<file path="config.mk">
export PLATFORM = ihp-sg13g2
export DESIGN_NAME = fetch_unit_flat
export DESIGN_NICKNAME = d
export VERILOG_FILES = /design/src/rtl/fetch_unit_if.sv /design/src/rtl/fetch_unit.sv /design/src/flat_wrapper.sv
export SDC_FILE = /design/constraint.sdc
export NUM_CORES = 1
export LEC_CHECK = 0
export ABC_AREA = 1
export BUFFER_PORTS_ARGS = -buffer_cell sg13g2_buf_2
export CAP_MARGIN = 30
export CORE_MARGIN = 25
export CORE_UTILIZATION = 38
export DETAILED_ROUTE_END_ITERATION = 7
export REMOVE_ABC_BUFFERS = 1
export SYNTH_ARGS = -nofsm -noshare
export SYNTH_HDL_FRONTEND = slang
export SYNTH_SLANG_ARGS = --single-unit
</file>
<file path="constraint.sdc">
create_clock -name clk -period 6.4 [get_ports clk]
set_input_delay 1.28 -clock clk [delete_from_list [all_inputs] [get_ports clk]]
set_output_delay 1.28 -clock clk [all_outputs]
set_load 0.1 [all_outputs]
</file>
<file path="src/rtl/fetch_unit_if.sv">
// Instruction-memory bus between the fetch stage and imem.
interface fetch_unit_if;
  logic [31:0] imem_addr;
  logic [31:0] imem_rdata;
  logic        imem_ready;

  // Fetch stage side: drives the address, consumes data and ready.
  modport master (
    output imem_addr,
    input  imem_rdata,
    input  imem_ready
  );

  // Memory side.
  modport slave (
    input  imem_addr,
    output imem_rdata,
    output imem_ready
  );
endinterface

</file>
<file path="src/rtl/fetch_unit.sv">
// IF stage plus IF/ID register. Holds the PC, fetches from imem, executes
// PC_Src redirects and inserts bubbles for imem wait states and stalls.
// Optional feature macro: FETCH_DELAY_SLOT_EN (MIPS branch delay slot, no squash).
module fetch_unit #(
  parameter logic [31:0] RESET_PC = 32'h0000_0000,
  parameter logic [31:0] NOP_INST = 32'h0000_0000
) (
  input  logic        clk,
  input  logic        reset,
  input  logic        stall,
  input  logic [1:0]  PC_Src,
  input  logic [31:0] jr_target,
  fetch_unit_if.master bus,
  output logic [31:0] inst,
  output logic [31:0] pc4,
  output logic        inst_valid,
  output logic        flush
);

  typedef enum logic [0:0] {StRun, StSlotWait} state_e;

  state_e      state_q, state_d;
  logic [31:0] pc_q, pc_d;
  logic [31:0] inst_q, inst_d;
  logic [31:0] pc4_q, pc4_d;
  logic        valid_q, valid_d;
  logic        flush_q, flush_d;
  logic [31:0] pend_target_q, pend_target_d;

  logic [31:0] pc_plus4;
  logic [31:0] br_off;
  logic [31:0] target;
  logic        redirect;

  // jr targets are word aligned; the low two bits of rs are dropped.
  logic unused_jr_low;
  assign unused_jr_low = ^jr_target[1:0];

  // Redirect target selection from the instruction currently in IF/ID.
  always_comb begin
    pc_plus4 = pc_q + 32'd4;
    br_off   = {{14{inst_q[15]}}, inst_q[15:0], 2'b00};
    redirect = (PC_Src != 2'b00);
    unique case (PC_Src)
      2'b01:   target = pc4_q + br_off;
      2'b10:   target = {jr_target[31:2], 2'b00};
      2'b11:   target = {pc4_q[31:28], inst_q[25:0], 2'b00};
      default: target = pc_plus4;
    endcase
  end

  // FSM state register.
  always_ff @(posedge clk) begin
    if (reset) begin
      state_q <= StRun;
    end else begin
      state_q <= state_d;
    end
  end

  // FSM next state; SLOT_WAIT is only reachable with the delay slot enabled.
  always_comb begin
    state_d = state_q;
    unique case (state_q)
      StRun: begin
`ifdef FETCH_DELAY_SLOT_EN
        if (!stall && redirect && !bus.imem_ready) state_d = StSlotWait;
`else
        state_d = StRun;
`endif
      end
      StSlotWait: begin
        if (!stall && bus.imem_ready) state_d = StRun;
      end
      default: state_d = StRun;
    endcase
  end

  // Datapath next values: priority stall > redirect > imem wait > sequential.
  always_comb begin
    pc_d          = pc_q;
    inst_d        = inst_q;
    pc4_d         = pc4_q;
    valid_d       = valid_q;
    flush_d       = 1'b0;
    pend_target_d = pend_target_q;
    if (!stall) begin
`ifdef FETCH_DELAY_SLOT_EN
      unique case (state_q)
        StRun: begin
          if (redirect && bus.imem_ready) begin
            // Delay-slot word is kept, PC jumps straight to the target.
            pc_d    = target;
            inst_d  = bus.imem_rdata;
            pc4_d   = pc_plus4;
            valid_d = 1'b1;
          end else if (redirect) begin
            // Slot not yet fetched: remember the target until it arrives.
            pend_target_d = target;
            inst_d        = NOP_INST;
            valid_d       = 1'b0;
          end else if (!bus.imem_ready) begin
            inst_d  = NOP_INST;
            valid_d = 1'b0;
          end else begin
            pc_d    = pc_plus4;
            inst_d  = bus.imem_rdata;
            pc4_d   = pc_plus4;
            valid_d = 1'b1;
          end
        end
        StSlotWait: begin
          if (bus.imem_ready) begin
            pc_d    = pend_target_q;
            inst_d  = bus.imem_rdata;
            pc4_d   = pc_plus4;
            valid_d = 1'b1;
          end else begin
            inst_d  = NOP_INST;
            valid_d = 1'b0;
          end
        end
        default: ;
      endcase
`else
      if (redirect) begin
        // Wrong-path word is discarded and the slot is marked squashed.
        pc_d    = target;
        inst_d  = NOP_INST;
        valid_d = 1'b0;
        flush_d = 1'b1;
      end else if (!bus.imem_ready) begin
        inst_d  = NOP_INST;
        valid_d = 1'b0;
      end else begin
        pc_d    = pc_plus4;
        inst_d  = bus.imem_rdata;
        pc4_d   = pc_plus4;
        valid_d = 1'b1;
      end
`endif
    end
  end

  // PC and IF/ID registers.
  always_ff @(posedge clk) begin
    if (reset) begin
      pc_q          <= RESET_PC;
      inst_q        <= NOP_INST;
      pc4_q         <= 32'h0000_0000;
      valid_q       <= 1'b0;
      flush_q       <= 1'b0;
      pend_target_q <= 32'h0000_0000;
    end else begin
      pc_q          <= pc_d;
      inst_q        <= inst_d;
      pc4_q         <= pc4_d;
      valid_q       <= valid_d;
      flush_q       <= flush_d;
      pend_target_q <= pend_target_d;
    end
  end

  // Outputs: imem address follows the PC; flush never asserts in delay-slot mode.
  always_comb begin
    bus.imem_addr = pc_q;
    inst          = inst_q;
    pc4           = pc4_q;
    inst_valid    = valid_q;
`ifdef FETCH_DELAY_SLOT_EN
    flush         = 1'b0;
`else
    flush         = flush_q;
`endif
  end

endmodule

</file>
<file path="src/flat_wrapper.sv">
// flat-port wrapper written by rule: the top's interface ports become plain ports
module fetch_unit_flat 
#(
  parameter logic [31:0] RESET_PC = 32'h0000_0000,
  parameter logic [31:0] NOP_INST = 32'h0000_0000
)
  (clk, reset, stall, PC_Src, jr_target, inst, pc4, inst_valid, flush, bus_imem_addr, bus_imem_rdata, bus_imem_ready);
  fetch_unit_if bus_i ();
  input  logic clk;
  input  logic reset;
  input  logic stall;
  input  logic [1:0] PC_Src;
  input  logic [31:0] jr_target;
  output logic [31:0] inst;
  output logic [31:0] pc4;
  output logic inst_valid;
  output logic flush;
  output wire logic [$bits(bus_i.imem_addr)-1:0] bus_imem_addr;
  input wire logic [$bits(bus_i.imem_rdata)-1:0] bus_imem_rdata;
  input wire logic [$bits(bus_i.imem_ready)-1:0] bus_imem_ready;
  assign bus_imem_addr = bus_i.imem_addr;
  assign bus_i.imem_rdata = bus_imem_rdata;
  assign bus_i.imem_ready = bus_imem_ready;
  fetch_unit #(.RESET_PC(RESET_PC), .NOP_INST(NOP_INST)) u_core (.clk(clk), .reset(reset), .stall(stall), .PC_Src(PC_Src), .jr_target(jr_target), .bus(bus_i), .inst(inst), .pc4(pc4), .inst_valid(inst_valid), .flush(flush));
endmodule
</file>
==> impl_metrics.tcl, run 1 <==
set metrics [dict create \
    status "complete, but fails checks" \
    violations "max-fanout violations" \
    wirelength_um 29600 \
    final_common_cell "buf_2" \
    ys_types 30 \
    setup_slack_ps 3120 \
    rr_worst_depth 19 \
    chipWidth_um 222 \
    max_slew_margin_pct 87.5 \
    hold_viol 0 \
    grt-ovfl-total 0 \
    dp_slack_ps 3140 \
    dr.pass1.iters 4 \
    skew_ps 8.74 \
    multi_input_area_um2 5400 \
    tap_cells 0 \
    ys_warn_count 1 \
    netlist_instances 829 \
    grt_pass1_vias 6407 \
    grt_max_degree 17 \
    period_share_pct 51.2 \
    drv_fanout 1 \
    hold_path_class "reg -> reg" \
    cp.required_ps 6580 \
    seq_area_frac_synth_pct 42.9 \
    mostFrequentLayoutCells "buf_2 (165), inv_1 (121), nand2_1 (110)" \
    wire_per_inst_um 26.1 \
    clockBufferDepth 2 \
    finalCoreUtilization_pct 49.1 \
    numPortBuffers 165 \
    finalMaxSlewViolations 0 \
    floorplan.initialDensity_pct 38.5 \
    cts_root_buf "buf_8" \
    worst_pin_slew_ps 314 \
    fin_setup_tns_ps 0 \
    area.sequential_um2 4800 \
    max_freq_ghz 0.305 \
    crit_path_start_kind "flop" \
    post-cts-setup-buffers 0 \
    period_minus_slack_ps 3280 \
    h-tree-depth 4 \
    power_mw 1.68 \
    antenna_found_initial 0 \
    nets 1192 \
    arrival_ps 3450 \
    netlist_area_um2 11200 \
    whs_ps 300 \
    cts_buffers 17 \
    coreArea_um2 29100 \
    ant_nets 0 \
    insertedDiodeCount 0 \
    insertion_delay_ps 310 \
    path_class "reg -> reg" \
    crit_path_start "u_core.bus.imem_addr[2]" \
    p_leak_nw 979 \
    globalplace.congestion 0.539 \
    rsz0062_at_grt "false" \
    grt_usage_pct 8.03 \
    rows 45 \
    dp_hpwl_um 23900 \
    r2r-end "u_core.bus.imem_addr[31]" \
    ir_worst_vdd_mv 2.04 \
    drive_above_1_share_pct 17.6 \
    n_fill_cell 1814 \
    io_pins 168 \
    end_kind "flop" \
    powerDensity_nw_per_um2 118 \
    crit_fanout 7 \
    grt_pass1_wl_um 44200 \
    cts_tree "built" \
    ys_ff_latch 98 \
    drtIter0Drc 273 \
    die_area_um2 49200 \
    cts.sinks 98 \
    crit_end "u_core.bus.imem_addr[31]" \
    clkSlewWorstSetupHoldPaths_ps 30 \
    regToRegSetupSlack_ps 3120 \
    drt-vias-per-instance 5.54 \
    cts_resized 0 \
    r2r-start "u_core.bus.imem_addr[2]" \
    die_y_um 222 \
    final-setup-viol-count 0 \
    vias 6277 \
    post_synth.cell_area_avg_um2 13.5 \
    holdBufCountCts 0 \
    area_growth_pct 27.3 \
    remaining_drc_errors 0 \
    max-cap-violations 0 \
]
==> power breakdown <==
group	total (mW)	switching [mW]	internal, mW
registers	0.876	0.0173	0.859
logic	0.218	0.163	0.0544
clock network	0.582	0.200	0.381
==> through the flow <==
stage / instances / instance area, um2
2_1_floorplan: 878 / 11500
3_3_place_gp: 1103 / 13400
3_5_place_dp: 1103 / 13400
4_1_cts: 1134 / 14300
5_1_grt: 1134 / 14300
6_report: 1134 / 14300
==> how the worst min path moves through the flow <==
stage | start | end | slack, ps | cells after the start
floorplan | u_core.inst_valid | u_core.inst_valid | 550 | 2
global placement | u_core.bus.imem_addr[1] | u_core.pc4[1] | 290 | 2
detailed placement | u_core.inst_valid | u_core.inst_valid | 300 | 2
CTS | u_core.inst_valid | u_core.inst_valid | 310 | 2
global route | u_core.inst_valid | u_core.inst_valid | 330 | 2
finish | u_core.bus.imem_addr[1] | u_core.pc4[1] | 300 | 2
==> synth_stat cells <==
cell type	count	area share, %
buf_4	1	0.13
o21ai_1	74	6.0
tiehi	1	0.065
xor2_1	18	2.3
nor4_1	3	0.29
a21oi_2	1	0.13
a22oi_1	62	6.0
a21oi_1	97	7.9
nand3_1	29	2.3
nor2b_1	8	0.65
buf_1	44	2.9
nand2_2	6	0.58
nor2_2	9	0.87
nand3b_1	6	0.68
inv_2	1	0.065
or2_1	4	0.32
dfrbpq_1	98	43
nor4_2	1	0.19
nand2b_1	3	0.24
buf_8	3	0.63
nand4_1	3	0.29
nand2_1	110	7.1
nor2_1	76	4.9
and2_1	10	0.81
xnor2_1	23	3.0
a221oi_1	19	2.5
a21o_1	2	0.23
inv_1	107	5.2
nor3_1	8	0.65
and3_1	2	0.23
==> layout make-up <==
cell class                 count  share of cell area [%]
clock buffer                  17                    5.25
clock inverter                14                   0.534
inverter                     108                    4.13
multi-input combinational    574                    37.9
sequential                    98                    33.7
tie                           98                    4.99
timing repair buffer         225                    13.5
==> sequential cells by signal (all words and copies together), names as in the netlist <==
name and flops:
u_core.bus.imem_addr 32, u_core.flush 1, u_core.inst 32, u_core.inst_valid 1
u_core.pc4 32
==> cells by family (layout without fill, tap and decap cells) <==
family,count (synthesis),count (layout),synth area share [%]
compound gates,255,255,22.7
other cells,1,98,0.0648
buf+inv,156,364,8.88
simple gates,278,278,20.2
xor+xnor,41,41,5.31
flops,98,98,42.9
==> metal layers <==
metal	part of all wire (%)	track usage (%)	vias up	wire (um)
Metal3	45	13.2	127	13300
Metal1	-	-	3368	-
Metal2	52	19.4	2780	15300
Metal5	0.12	0	-	35
Metal4	3.1	0.226	2	905
==> critical path, stage by stage, from the launching register on <==
cell and delay, ps:
dfrbpq_1 270, nand3_1 200, nor2_2 130, nand3_1 200, inv_2 50, nand3_1 170
nor2_2 160, nand4_1 310, inv_1 100, nand2_2 70, nor2_1 100, nand3_1 110
nor4_1 210, nand4_1 210, nor4_1 220, nand4_1 220, nor2b_1 110, xor2_1 140
a21oi_1 80, a21oi_1 80
Power figures use the tool's default switching activity.
==> run 2, diff against run 1 <==
- ABC_AREA: 1 -> 0
- clock period: 6.4 -> 2.8 ns (I/O delays scaled with it)
==> impl_metrics.tcl, run 2 <==
set metrics [dict create \
    status "complete, but fails checks" \
    violations "max-fanout violations" \
    p_clk_share_pct 35.3 \
    clockBufferDepth 2 \
    final-setup-viol-count 0 \
    floorplan.initialDensity_pct 38.7 \
    max_slew_margin_pct 81.8 \
    grt_util_metal4_pct 0.159 \
    yosysTopAreaCell "dfrbpq_1" \
    netlist_instances 881 \
    n_fill_cell 2002 \
    max-cap-violations 0 \
    period_share_pct 77.8 \
    skew_ps 4.12 \
    crit_path_start "u_core.inst[12]" \
    wirelength_um 34300 \
    io_pins 168 \
    mostFrequentLayoutCells "buf_2 (165), nor2_1 (160), dfrbpq_1 (98), tiehi (98), buf_1 (80)" \
    globalplace.congestion 0.523 \
    wire_per_inst_um 29.3 \
    die_y_um 230 \
    hold_path_class "reg -> reg" \
    grt.busiest_layer "Metal2" \
    p_switching_uw 843 \
    post_dp_cell_area_um2 14300 \
    cts_tree "built" \
    final_common_cell "buf_2" \
    netlist_area_um2 12400 \
    setup_slack_ps 622 \
    r2r-start "u_core.inst[12]" \
    drv_fanout 1 \
    holdBufCountCts 0 \
    seqPwrFrac_pct 52.6 \
    finalMaxSlewViolations 0 \
    ys_ff_latch 98 \
    synthTopCellsByCount "nor2_1 (160), dfrbpq_1 (98), o21ai_1 (66), buf_1 (60), nand2_1 (60)" \
    yosysTopAreaCellShare_pct 38.9 \
    whs_ps 305 \
    remaining_drc_errors 0 \
    chipWidth_um 230 \
    ys_types 37 \
    clkSlewWorstSetupHoldPaths_ps 30 \
    crit_path_start_kind "flop" \
    nets 1227 \
    rows 47 \
    cts_buffers 17 \
    cts_root_buf "buf_8" \
    cts_resized 0 \
    crit_fanout 8 \
    grt_pass1_wl_um 50400 \
    dp_slack_ps 669 \
    period_minus_slack_ps 2180 \
    dr.pass1.iters 5 \
    worst_pin_slew_ps 456 \
    seq_area_frac_synth_pct 38.9 \
    synth_area_leaders "dfrbpq_1 (39%), nor2_1 (9.4%), o21ai_1 (4.8%)" \
    cts.sinks 98 \
    grt_pass1_vias 6951 \
    insertion_delay_ps 310 \
    ys_warn_count 1 \
    power.share.combinational_pct 12.1 \
    p_sw_share_pct 22.2 \
    powerDensity_nw_per_um2 250 \
    drtIter0Drc 429 \
    area.sequential_um2 4800 \
    end_kind "flop" \
    grt-ovfl-total 0 \
    drt-vias-per-instance 5.89 \
    post_synth.cell_area_avg_um2 14.0 \
    arrival_ps 2340 \
    rsz0062_at_grt "false" \
    area_growth_pct 22.8 \
    drive_above_1_share_pct 16.5 \
    post-cts-setup-buffers 0 \
    gr-usage-metal2_pct 20.4 \
    ir_worst_vdd_mv 6.00 \
    ys.flop_type "dfrbpq_1" \
    vias 6881 \
    path_class "reg -> reg" \
    multi_input_area_um2 6590 \
    die_area_um2 53000 \
    grt_max_degree 17 \
    p_leak_nw 1100 \
    coreArea_um2 31900 \
    numPortBuffers 165 \
    ant_nets 0 \
    hold_viol 0 \
    metal3_usage_pct 14.4 \
    max_freq_ghz 0.459 \
    h-tree-depth 4 \
    fin_area_um2 15200 \
    tap_cells 0 \
    dp_hpwl_um 27600 \
    min-delay-start "u_core.bus.imem_addr[0]" \
    grt_usage_pct 8.58 \
    antenna_found_initial 0 \
    yosysMostFrequentCell "nor2_1" \
    p_int_mw 2.95 \
    fin_setup_tns_ps 0 \
    cp.required_ps 2960 \
    insertedDiodeCount 0 \
]
run 2: logic make-up (layout without fill, tap and decap cells):
kind of cell / after synthesis / in the layout / share of synthesized area (%)
multiplexers: 18 / 18 / 2.64
XOR/XNOR: 59 / 59 / 6.93
buffers and inverters: 115 / 306 / 7.74
other: 1 / 98 / 0.0587
flip-flops: 98 / 98 / 38.9
AO/OA/AOI/OAI: 195 / 195 / 16.0
AND/OR/NAND/NOR: 395 / 395 / 27.7
run 2: routing by layer:
layer	up-vias	wire, um
Metal3	178	16000
Metal5	-	0
Metal2	3131	17000
Metal1	3572	-
Metal4	0	1200
run 2: cell type report:
type / instances / area share [%]
multi-input combinational: 667 / 43.5
sequential: 98 / 31.6
inverter: 30 / 1.08
clock buffer: 17 / 4.94
clock inverter: 14 / 0.502
timing repair buffer: 245 / 13.7
tie: 98 / 4.69
run 2: critical path: stages, from the launching register on:
cell and delay [ps]:
dfrbpq_1 230, and2_1 160, nor4_2 250, nand3_1 130
a221oi_1 200, or3_1 280, buf_1 230, o21ai_1 110
a221oi_1 200, xnor2_1 100, a221oi_1 140
run 2: per-stage QoR:
step           std cells  utilization (%)  total power [mW]
2_1_floorplan        893                -              2.30
3_3_place_gp        1138             45.0              2.47
3_5_place_dp        1138             45.0              2.47
5_1_grt             1169             47.6              3.91
6_report            1169             47.6              3.79
4_1_cts             1169             47.6              3.81
run 2: worst paths after layout:
check,cells after the start,endpoint,slack (ps)
setup / recovery,10,u_core.bus.imem_addr[29],620
hold / removal,2,u_core.pc4[0],310
setup reg to reg,10,u_core.bus.imem_addr[29],620
hold reg to reg,2,u_core.pc4[0],310
run 2: power by group through the flow:
stage | Sequential, mW | Clock, mW | Combinational [mW]
floorplan | 2.15 | 0 | 0.144
global placement | 2.01 | 0 | 0.454
detailed placement | 2.01 | 0 | 0.457
CTS | 1.99 | 1.36 | 0.459
global route | 2.00 | 1.42 | 0.496
finish | 1.99 | 1.34 | 0.459
==> run 3, diff against run 2 <==
- clock period: 2.8 -> 2 ns (I/O delays scaled with it)
==> impl_metrics.tcl, run 3 (same netlist as run 2, synthesis figures left out) <==
set metrics [dict create \
    chipWidth_um 230 \
    p_sw_share_pct 22.1 \
    rsz0062_at_grt "false" \
    max_freq_ghz 0.528 \
    grt_usage_pct 8.75 \
    final-setup-viol-count 0 \
    crit_fanout 6 \
    top_layer "Metal5" \
    finalMaxSlewViolations 0 \
    clockBufferDepth 2 \
    tap_cells 0 \
    whs_ps 277 \
    die_y_um 230 \
    grt-ovfl-total 0 \
    cts_buffers 17 \
    violations "max-fanout violations" \
    insertion_delay_ps 310 \
    coreArea_um2 31900 \
    dp_hpwl_um 28500 \
    post_dp_cell_area_um2 14600 \
    path_class "reg -> reg" \
    p_switching_mw 1.17 \
    cts_root_buf "buf_8" \
    n_fill_cell 1969 \
    rows 47 \
    finalCoreUtilization_pct 48.6 \
    globalplace.congestion 0.519 \
    drtIter0Drc 464 \
    powerDensity_nw_per_um2 343 \
    seqPwrFrac_pct 52.4 \
    end_kind "flop" \
    status "complete, but fails checks" \
    wl_metal4_um 1030 \
    die_area_um2 53000 \
    power.share.combinational_pct 12.6 \
    post-cts-setup-buffers 0 \
    drv_fanout 1 \
    antenna_found_initial 0 \
    area_growth_pct 25.5 \
    dr.pass1.iters 4 \
    wirelength_um 34900 \
    clkSlewWorstSetupHoldPaths_ps 30 \
    metal3_length_um 16300 \
    p_int_mw 4.14 \
    max_slew_margin_pct 86.5 \
    cts_tree "built" \
    nets 1265 \
    arrival_ps 2080 \
    skew_ps 18.7 \
    hold_viol 0 \
    max-cap-violations 0 \
    hold_path_class "in -> reg" \
    p_leak_nw 1090 \
    grt_pass1_wl_um 51600 \
    area.sequential_um2 4800 \
    floorplan.initialDensity_pct 38.7 \
    numPortBuffers 165 \
    crit_path_start_kind "flop" \
    cp.required_ps 2180 \
    drive_above_1_share_pct 17.5 \
    io_pins 168 \
    remaining_drc_errors 0 \
    grt_max_degree 17 \
    grt_pass1_vias 7143 \
    fin_area_um2 15500 \
    h-tree-depth 4 \
    period_minus_slack_ps 1890 \
    multi_input_area_um2 6620 \
    ant_nets 0 \
    holdBufCountCts 0 \
    vias 7002 \
    final_common_cell "buf_2" \
    wire_per_inst_um 28.9 \
    cts.sinks 98 \
    drt-vias-per-instance 5.80 \
    insertedDiodeCount 0 \
    period_share_pct 94.6 \
    cts_resized 0 \
    mostFrequentLayoutCells "buf_2 (173), nor2_1 (158), buf_1 (108)" \
    ir_worst_vdd_mv 4.95 \
    metal2Wirelength_um 17500 \
    worst_pin_slew_ps 338 \
    p_clk_share_pct 35.0 \
]
## run 3: changes by cell type in the layout (fill, tap and decap cells not counted), sizes merged
| cell | change |
|---|---|
| buf | +38 |
## run 3: power by group through the flow
stage	Combinational (mW)	Clock, mW	Sequential, mW
after CTS	0.669	1.90	2.78
final	0.670	1.86	2.78
after detailed placement	0.666	0	2.80
after global placement	0.663	0	2.80
after floorplan	0.201	0	3.01
after global routing	0.723	1.99	2.78
## run 3: through the flow
step	std cells	setup slack (ps)	power [mW]	setup TNS [ps]
after floorplan	893	-923	3.22	-54740
after global routing	1207	3.99	5.49	0
after detailed placement	1176	56.4	3.47	0
after CTS	1207	18.2	5.35	0
after global placement	1176	89.0	3.47	0
final	1207	107	5.31	0
## run 3: cell type report
type,instances,area share [%]
multi-input combinational,667,42.7
timing repair buffer,283,15.4
sequential,98,31.0
clock buffer,17,4.83
inverter,30,1.05
clock inverter,14,0.491
tie,98,4.59
## run 3: layer usage
| layer | track usage, % | up-vias |
|---|---|---|
| Metal1 | - | 3649 |
| Metal2 | 21.0 | 3178 |
| Metal3 | 14.6 | 169 |
| Metal4 | 0.0251 | 6 |
| Metal5 | 0.0530 | - |
## run 3: worst max-delay path, cell delays in order (launching register included)
cell and delay [ps]:
dfrbpq_1 240, and4_1 260, and3_1 200, nand4_1 260
buf_1 200, nor3_1 130, xnor2_1 130, o21ai_1 100
a221oi_1 180, a21oi_1 90
## run 3: final timing paths
path | startpoint | endpoint | slack [ps] | cells after the start
max reg2reg | u_core.bus.imem_addr[4] | u_core.bus.imem_addr[26] | 110 | 9
min reg2reg | u_core.pc4[0] | u_core.pc4[0] | 310 | 2
min | bus_imem_rdata[23] | u_core.inst[23] | 280 | 3
max | u_core.bus.imem_addr[4] | u_core.bus.imem_addr[26] | 110 | 9
